### config.mk
export PLATFORM = asap7
export DESIGN_NAME = ingreso_clave
export DESIGN_NICKNAME = d
export VERILOG_FILES = /design/src/rtl/ingreso_clave.sv
export SDC_FILE = /design/constraint.sdc
export NUM_CORES = 1
export LEC_CHECK = 0
export BUFFER_PORTS_ARGS = -buffer_cell BUFx2_ASAP7_75t_R
export CAP_MARGIN = 10
export CORE_MARGIN = 1.5
export CORE_UTILIZATION = 50
export CORNER = TC
export DETAILED_ROUTE_END_ITERATION = 10
export GPL_ROUTABILITY_DRIVEN = 0
export PLACE_DENSITY = 0.81
export SETUP_SLACK_MARGIN = 40.0
export SLEW_MARGIN = 5
export SYNTH_ARGS = -nofsm -noshare
export SYNTH_HDL_FRONTEND = slang
export SYNTH_SLANG_ARGS = --single-unit
### constraint.sdc
# times in ps, capacitances in fF
create_clock -name clock -period 300 [get_ports clock]
set_input_delay 15 -clock clock [delete_from_list [all_inputs] [get_ports clock]]
set_output_delay 15 -clock clock [all_outputs]
set_load 2 [all_outputs]
### src/rtl/ingreso_clave.sv
// Keypad entry stage: collects BCD digits while a vehicle is present and
// presents the packed code with a one-cycle valid pulse, aborting stale entries.
module ingreso_clave #(
    parameter  int DIGITS         = 4,
    parameter  int TIMEOUT_CYCLES = 255,
    localparam int TW             = $clog2(TIMEOUT_CYCLES + 1)
) (
    input  logic                clock,
    input  logic                reset,
    input  logic                vehicle_present,
    input  logic                key_valid,
    input  logic [3:0]          key_digit,
    input  logic                key_clear,
    output logic [4*DIGITS-1:0] code,
    output logic                code_valid,
    output logic [2:0]          digit_count,
    output logic                bad_digit,
    output logic                entry_timeout
);

    localparam int             CW   = 4 * DIGITS;
    localparam logic [2:0]     LAST = 3'(DIGITS - 1);
    localparam logic [TW-1:0]  TMAX = TW'(TIMEOUT_CYCLES);

    typedef enum logic [1:0] {IDLE, COLLECT, DONE, ABORT} state_t;

    state_t          state_q;
    logic [CW-1:0]   code_q;
    logic [2:0]      count_q;
    logic [TW-1:0]   timer_q;
    logic            key_q;
    logic            primed_q;
    logic            code_valid_q;
    logic            bad_digit_q;
    logic            entry_timeout_q;

    logic            key_event;
    logic            digit_ok;
    logic [TW-1:0]   timer_inc;
    logic [CW-1:0]   code_base;
    logic [CW-1:0]   code_shifted;

    // The first sample after reset only establishes the baseline, so a strobe
    // already high at release is not taken as a fresh key.
    assign key_event = primed_q & key_valid & ~key_q;
    assign digit_ok  = (key_digit <= 4'd9);
    assign timer_inc = (timer_q == TMAX) ? timer_q : timer_q + TW'(1);

    always_comb begin
        code_base    = (count_q == 3'd0) ? '0 : code_q;
        code_shifted = {code_base[CW-5:0], key_digit};
    end

    always_ff @(posedge clock or negedge reset) begin
        if (!reset) begin
            state_q         <= IDLE;
            code_q          <= '0;
            count_q         <= '0;
            timer_q         <= '0;
            key_q           <= 1'b0;
            primed_q        <= 1'b0;
            code_valid_q    <= 1'b0;
            bad_digit_q     <= 1'b0;
            entry_timeout_q <= 1'b0;
        end else begin
            // NOTE: non-blocking throughout so every branch sees start-of-cycle state.
            key_q           <= key_valid;
            primed_q        <= 1'b1;
            code_valid_q    <= 1'b0;
            bad_digit_q     <= 1'b0;
            entry_timeout_q <= 1'b0;

            case (state_q)
                IDLE: begin
                    count_q <= '0;
                    if (vehicle_present) begin
                        state_q <= COLLECT;
                        timer_q <= '0;
                    end
                end

                COLLECT: begin
                    if (!vehicle_present) begin
                        state_q <= IDLE;
                        count_q <= '0;
                        code_q  <= '0;
                        timer_q <= '0;
                    end else if (key_clear) begin
                        count_q <= '0;
                        code_q  <= '0;
                        timer_q <= '0;
                    end else if (key_event && digit_ok) begin
                        code_q  <= code_shifted;
                        count_q <= count_q + 3'd1;
                        timer_q <= '0;
                        if (count_q == LAST) begin
                            state_q <= DONE;
                        end
                    end else begin
                        // A rejected key is not activity: the idle timer keeps running.
                        if (key_event) begin
                            bad_digit_q <= 1'b1;
                        end
                        timer_q <= timer_inc;
                        if (timer_inc == TMAX) begin
                            state_q <= ABORT;
                        end
                    end
                end

                DONE: begin
                    code_valid_q <= 1'b1;
                    count_q      <= '0;
                    timer_q      <= '0;
                    state_q      <= vehicle_present ? COLLECT : IDLE;
                end

                ABORT: begin
                    entry_timeout_q <= 1'b1;
                    count_q         <= '0;
                    code_q          <= '0;
                    timer_q         <= '0;
                    state_q         <= vehicle_present ? COLLECT : IDLE;
                end

                default: state_q <= IDLE;
            endcase
        end
    end

    assign code          = code_q;
    assign code_valid    = code_valid_q;
    assign digit_count   = count_q;
    assign bad_digit     = bad_digit_q;
    assign entry_timeout = entry_timeout_q;

endmodule
* After elaboration in Yosys (flattened, before gate mapping)
Index checks and enable logic that the tools add are counted.
** Word-level totals
- Output and inout port bits :: 22
- Flip-flop bits (word level) :: 34
** Cells by class
- Bitwise logic cells :: 3
- Order comparisons :: 1
- Reductions and logical operators :: 8
- Add/sub/neg operators :: 2
- Muxes and demuxes :: 30
- Eq/ne operators :: 11
** Operators by type and width (count)
- two-way mux 16 bit :: 3
- two-way mux 8 bit :: 5
- case mux 16 bit (2 select lines) :: 1
- case mux 8 bit (3 select lines) :: 1
- == test 8 bit (second input constant) :: 2
- two-way mux 12 bit :: 1
- two-way mux 2 bit :: 6
- inequality test 4 bit (second input constant) :: 3
- two-way mux 3 bit :: 3
- adder 8 x 1 -> 8 bit (second input constant) :: 1
- two-way mux 1 bit :: 8
- case mux 2 bit (3 select lines) :: 1
- case mux 3 bit (2 select lines) :: 1
- == test 2 bit (second input constant) :: 2
- less-or-equal comparator 4 bit (second input constant) :: 1
- AND reduction 4 bit :: 1
- adder 3 x 1 -> 3 bit (second input constant) :: 1
- == test 3 x 2 -> 1 bit (second input constant) :: 1
- zero test 3 bit :: 1
- inequality test 3 bit (second input constant) :: 1
- OR reduction 3 bit :: 1
- bitwise AND 1 bit :: 2
- == test 2 x 1 -> 1 bit (second input constant) :: 1
- zero test 2 bit :: 1
- 6 further kinds :: 6

* Longest topological paths before layout
Gate-level depths: netlist of the first run.
- Word-level depth :: 8
- Depth in mapped cells :: 7
- Mapped depth without buffers :: 5

* Worst setup path after synthesis of the first run
OpenSTA, ideal clock, no wires.
- Path kind :: flip-flop to flip-flop
- From :: reg state_q[0]
- To :: reg code_q[10], in the netlist code[10]
- Arrival time :: 235.5 ps
- Setup time :: 28.0 ps
- Cell stages (with the launch flop) :: 8
- Path slack :: 36.5 ps
- Data required time :: 272.0 ps
- Period minus slack after synthesis :: 263.5 ps
- Buffers on the path :: 2
- Cell sequence :: DFFASRHQNx1 BUFx3 INVx1 AND4x2 NAND2x2 AND2x4 BUFx4f OAI21x1
** On the way
- Longest elaborated chain between the ends :: 3
** RTL lines
- start: declaration :: line 27 : state_t state_q;
- start signal: assignment :: line 115 : state_q <= vehicle_present ? COLLECT : IDLE;
- start signal: assignment :: line 123 : state_q <= vehicle_present ? COLLECT : IDLE;
- == test 2 x 1 -> 1 bit / == test 2 bit (equally long branches) :: line 73 : case (state_q)
- inequality test 4 bit (no line) / nonzero test 2 bit (equally long branches)
- AND reduction 2 bit (no line)
- end signal: assignment :: line 93 : code_q <= code_shifted;
- end: declaration :: line 28 : logic [CW-1:0] code_q;
Parallel ways exist; a longest one is shown, timed or not.
A chain may end at the register's enable or synchronous reset.

* Worst setup path in the final report of the first run
- From :: reg key_q
- To :: reg count_q[2], in the netlist digit_count[2]
** On the way
- Longest elaborated chain between the ends :: 4
** RTL lines
- start: declaration :: line 31 : logic key_q;
- start signal: assignment :: line 67 : key_q <= key_valid;
- inverter 1 bit :: line 45 : assign key_event = primed_q & key_valid & ~key_q;
- bitwise AND 1 bit :: line 45
- logical AND 1 bit :: line 92 : end else if (key_event && digit_ok) begin
- inequality test 4 bit (no line)
- end signal: assignment :: line 94 : count_q <= count_q + 3'd1;
- end: declaration :: line 29 : logic [2:0] count_q;
Every way passes these cells.

==> results.cfg, run 1 <==
[run_status]
outcome = finished, final reports clean

[clocking]
cts_tree = built
htreeDepth = 2
cts_buffer_depth = 2
path_clk_slew_ps = 39
ctsResizeCount = 0
clk_latency_ps = 55
cts_buffers = 5
clock-root-buffer = BUFx2
cts.sinks = 34

[synth]
synth_seq_area_share = 0.5215
synthCells = 168
synth_top_area_frac = 0.5215
synth.area.top_cells = DFFASRHQNx1, OAI21x1, INVx1
synth_commonest_cells = DFFASRHQNx1, INVx1, OAI21x1
yosys_register_bits = 34
ys_warn_count = 1
synthesis.area_um2 = 24.71
synth_ff_type = DFFASRHQNx1
syn_area_per_cell_um2 = 0.1471
yosys.cell_types.count = 29
yosysTopAreaCell = DFFASRHQNx1
synth-async-reset-ratio = 1.000

[route]
via_per_inst = 5.900
drc = 0
wl_um = 453
drtPass1Iterations = 2
drt_iter0_drc = 49
drt-wirelength-per-cell_um = 1.505
detail-route-antenna-nets = 0
dr_total_vias = 1776

[timing]
max-slew-margin-rel = 0.7346
hold_slack_ps = 7.200
hold_viol = 0
setup_tns_ps = 0
fin_crit_ps = 254.5
slew_viol_final = 0
finClkSkew_ps = 6.888
rsz0062_at_grt = no
worst_slew_pin_slew_ps = 84.93
setup_violations = 0
max_freq_ghz = 3.930
post-route-period-util = 0.8482

[floorplan]
die_area_um2 = 100.6
core_um2 = 47.02
die_w_um = 10.03
num_io_pins = 31
row_count = 25
die_h_um = 10.03
start_util = 0.5256

[grt]
first_global_vias = 1630
grt_pass1_wl_um = 747
overflow = 0
grt_max_degree = 20
grt_usage = 0.05700

[finish]
nets = 259
layout-drive-gt1-share = 0.3147
regArea_um2 = 12.89
area_growth_syn_to_layout_pct = 26.14
diodes = 0
nFillCells = 261
multi_input_comb_area_um2 = 9.637

[critical_path]
cp.arrival_ps = 295
start_kind = flop
critPathKind = flop to flop
cp_data_required_time_ps = 340
worstReg2RegStart = key_q
crit_path_end_kind = flop
worstPathMaxFanout = 8
cp-startpoint = key_q

[placed_design]
dp_hpwl_um = 327.5
numPortBuffers = 30

[job]
maxCapViolCount = 0

[pwr]
p_leak_nw = 21.40
peakVddDrop_uv = 3464
power.density_mw_per_mm2 = 9941

[min_path]
hold_path_class = input port to flop
hold_start = key_digit[2]
-- critical path, stage by stage (launching register included) --
cell and delay, ps:
DFFASRHQNx1 65, INVx1 10, OR4x1 49, BUFx3 32, OR3x1 35, XNOR2x2 30
AND2x2 19
-- cells by family (layout without fill, tap and decap cells) --
| family | count (synthesis) | count (layout) | share of synthesized area |
|---|---|---|---|
| AO/OA/AOI/OAI | 48 | 48 | 0.2136 |
| XOR/XNOR | 2 | 2 | 0.01298 |
| buffers and inverters | 40 | 89 | 0.08673 |
| other | 1 | 35 | 0.001770 |
| AND/OR/NAND/NOR | 43 | 43 | 0.1634 |
| flip-flops | 34 | 34 | 0.5215 |
-- repair_timing --
action                                  CTS  global route
endpoints found under the setup margin    0             1
endpoints found under the hold margin    42             0
hold buffers                             13             0
setup buffers                             0             2
-- where the power goes --
| part | total, mW | internal, mW | leakage (nW) | switching (mW) |
|---|---|---|---|---|
| Sequential | 0.110 | 0.101 | 5.03 | 0.00909 |
| Combinational | 0.128 | 0.0554 | 15.7 | 0.0726 |
| Clock | 0.0717 | 0.0219 | 0.622 | 0.0498 |
| Total | 0.310 | 0.178 | 21.4 | 0.131 |
-- per-layer routing --
metal  routed length, µm  global-route usage
M7                     0                   0
M6                     0                   0
M5                    22             0.02225
M4                    47             0.02109
M3                   220              0.1123
M2                   163              0.1225
-- worst paths after layout --
check                                 endpoint  slack [ps]  depth (start not counted)
min in group asynchronous           state_q[1]          13                          4
worst max-delay path            digit_count[2]          46                          6
worst max register to register  digit_count[2]          46                          6
worst min-delay path                   code[2]           7                          4
worst min register to register        code[15]          54                          1
max in group asynchronous           timer_q[6]         199                          5
-- flip-flops by register name (all words and copies together), names as in the netlist --
register and flops:
entry_timeout 1, code_valid 1, primed_q 1, code 16, digit_count 3, bad_digit 1, key_q 1, state_q 2
timer_q 8
-- placed cells by master, fill, tap and decap left out, drive strengths merged, types with 2 or more instances in the layout --
cell type  count
TIEHI         35
XNOR2          2
BUF           52
AO21          11
OR3           15
AOI22          2
OR4            7
AOI21          2
AO32           2
AND3           4
AND2           5
DFFASRHQN     34
NAND2          5
OAI21         18
OA21          10
INV           37
NOR2           4
-- final cells by class --
type,instances,share of cell area
clock buffer,5,0.01169
clock inverter,3,0.007951
inverter,34,0.04818
multi-input combinational,93,0.3092
sequential,34,0.4135
tap,50,0.04677
tie,35,0.04911
timing repair buffer,47,0.1137
-- through the flow --
| step | worst slack [ps] | cell area (µm²) | utilization | cells | total power [mW] |
|---|---|---|---|---|---|
| floorplan | 40.16 | 26.21 | - | 202 | 0.2164 |
| global placement | 53.00 | 29.38 | 0.6248 | 278 | 0.2288 |
| detailed placement | 50.10 | 29.38 | 0.6248 | 278 | 0.2299 |
| CTS | 44.94 | 30.94 | 0.6580 | 299 | 0.3022 |
| global route | 41.49 | 31.17 | 0.6629 | 301 | 0.3219 |
| finish | 45.55 | 31.17 | 0.6629 | 301 | 0.3099 |
Note: power is estimated with default switching activity, not from simulation.
==> run 2: changes to the inputs <==
--- a/config.mk
+++ b/config.mk
@@ -12,7 +12,7 @@
 export CORNER = TC
 export DETAILED_ROUTE_END_ITERATION = 10
 export GPL_ROUTABILITY_DRIVEN = 0
-export PLACE_DENSITY = 0.81
+export PLACE_DENSITY = 0.84
 export SETUP_SLACK_MARGIN = 40.0
 export SLEW_MARGIN = 5
 export SYNTH_ARGS = -nofsm -noshare
==> constraint.sdc (replaced) <==
# times in ps, capacitances in fF
create_clock -name clock -period 210 [get_ports clock]
set_input_delay 10.5 -clock clock [delete_from_list [all_inputs] [get_ports clock]]
set_output_delay 10.5 -clock clock [all_outputs]
set_load 2 [all_outputs]
==> results.cfg, run 2 (synthesized netlist as in run 1, its figures left out) <==
[run_status]
outcome = complete, but fails checks
violations = setup timing

[critical_path]
critPathKind = flop to flop
crit_top_cell = BUFx3
cp_top_family = compound AO/OA/AOI/OAI gates
path_cells = INVx1, OR4x1, BUFx3, BUFx3, OAI21x1, AO221x2, AO21x1
worstPathMaxFanout = 5
cp_slowest_cell = DFFASRHQNx1
cp_num_buf_inv = 3
max_stage_delay_ps = 66
cp.arrival_ps = 284
cp_data_required_time_ps = 246
start_kind = flop
crit_path_end_kind = flop

[pwr]
p_switching_uw = 212.1
sw_frac_of_total = 0.4185
power.density_mw_per_mm2 = 13920
peakVddDrop_uv = 4313
comb_power_share = 0.486
clockPowerShare = 0.205
seqPwrFrac = 0.309
intPower_uw = 294.7
p_leak_nw = 33.24

[route]
wl_um = 611
drc = 0
drt_iter0_drc = 49
via_per_inst = 6.014
drt-wirelength-per-cell_um = 1.741
dr_total_vias = 2111
drtPass1Iterations = 2
detail-route-antenna-nets = 0

[floorplan]
start_util = 0.5256
die_h_um = 10.03
core_um2 = 47.02
die_w_um = 10.03
die_area_um2 = 100.6
row_count = 25
num_io_pins = 31

[grt]
grt_max_degree = 35
grt_usage = 0.07319
first_global_vias = 1965
grt_pass1_wl_um = 934
overflow = 0

[job]
maxCapViolCount = 0

[timing]
hold_viol = 0
setup_violations = 30
fin_ws_ps = -37.36
worst_slew_pin_slew_ps = 155.5
max-slew-margin-rel = 0.5140
fin_crit_ps = 247.4
finClkSkew_ps = 6.238
max_freq_ghz = 4.043
post-route-period-util = 1.178
setup_tns_ps = -765.0
hold_slack_ps = 2.881
slew_viol_final = 0
rsz0062_at_grt = yes

[finish]
layout-drive-gt1-share = 0.4352
stdcell_area_um2 = 36.41
largest_reg_flops = 16
layout_common_cells = BUFx3, TIEHIx1, DFFASRHQNx1
layout_commonest_cell = BUFx3
area_growth_syn_to_layout_pct = 47.32
finish.utilization = 0.7743
diodes = 0
nets = 309
instances_no_fill = 351

[clocking]
cts_buffers = 5
clk_latency_ps = 55
cts_tree = built
cts.sinks = 34
htreeDepth = 2
clock-root-buffer = BUFx2
cts_buffer_depth = 2
path_clk_slew_ps = 34

[min_path]
hold_path_class = input port to flop

[placed_design]
dp_hpwl_um = 342.6
numPortBuffers = 30
dp_cells = 300
placed_cell_area_um2 = 31.39
[run 2: changes by cell type in the layout (fill, tap and decap cells not counted), moves of 2 or more]
cell / before / now
BUFx6f: 1 / 7
INVx1: 33 / 31
BUFx3: 3 / 68
BUFx2: 48 / 25
[run 2: power by group through the flow]
stage                     Sequential (mW)  Clock [mW]  Combinational [mW]
after floorplan                     0.159           0               0.161
after global placement              0.160           0               0.188
after detailed placement            0.160           0               0.189
after CTS                           0.155       0.103               0.223
after global routing                0.157       0.111               0.253
final                               0.157       0.104               0.246
[run 2: routing by layer]
layer / up-vias / routed length, µm / global-route usage
M3: 147 / 327 / 0.1568
M6: 0 / 0 / 0
M4: 22 / 65 / 0.02271
M5: 0 / 25 / 0.02561
M7: - / 0 / 0
M2: 1151 / 193 / 0.1492
M1: 791 / - / -
[run 2: worst register-to-register path: cells and delay by family (launching register included)]
| family | cells | stage delay [ps] |
|---|---|---|
| flip-flops | 1 | 66 |
| buffers and inverters | 3 | 58 |
| AND/OR/NAND/NOR | 1 | 40 |
| AO/OA/AOI/OAI | 3 | 67 |
[run 2: what timing repair did]
item,4_1_cts,5_1_grt
gates resized for setup,13,14
setup endpoints to repair,48,49
setup buffers,26,6
endpoints found under the hold margin,40,0
pin swaps,23,5
gates cloned,2,0
hold buffers,9,0
[run 2: area by class of cell]
class	count	area (µm²)
clock buffers	5	0.3645
fillers	196	10.61
clock inverters	3	0.2479
inverters	34	1.545
multi-input cells	95	9.944
well taps	50	1.458
repair buffers	95	8.427
tie cells	35	1.531
flip-flops and latches	34	12.89
[run 2: final timing paths]
check	startpoint	slack (ps)	cells after the start	to
max in group asynchronous	reset	165	3	timer_q[1]
worst max register to register	key_q	-37	7	state_q[0]
worst min-delay path	key_digit[1]	3	3	bad_digit
min in group asynchronous	reset	3	3	timer_q[6]
worst min register to register	code[2]	61	2	code[6]
worst max-delay path	key_q	-37	7	state_q[0]
[run 2: stage by stage]
| stage | worst slack [ps] | power, mW |
|---|---|---|
| floorplan | -43.24 | 0.3197 |
| global placement | -31.64 | 0.3474 |
| detailed placement | -34.86 | 0.3490 |
| CTS | -25.56 | 0.4813 |
| global route | -41.69 | 0.5213 |
| finish | -37.36 | 0.5068 |
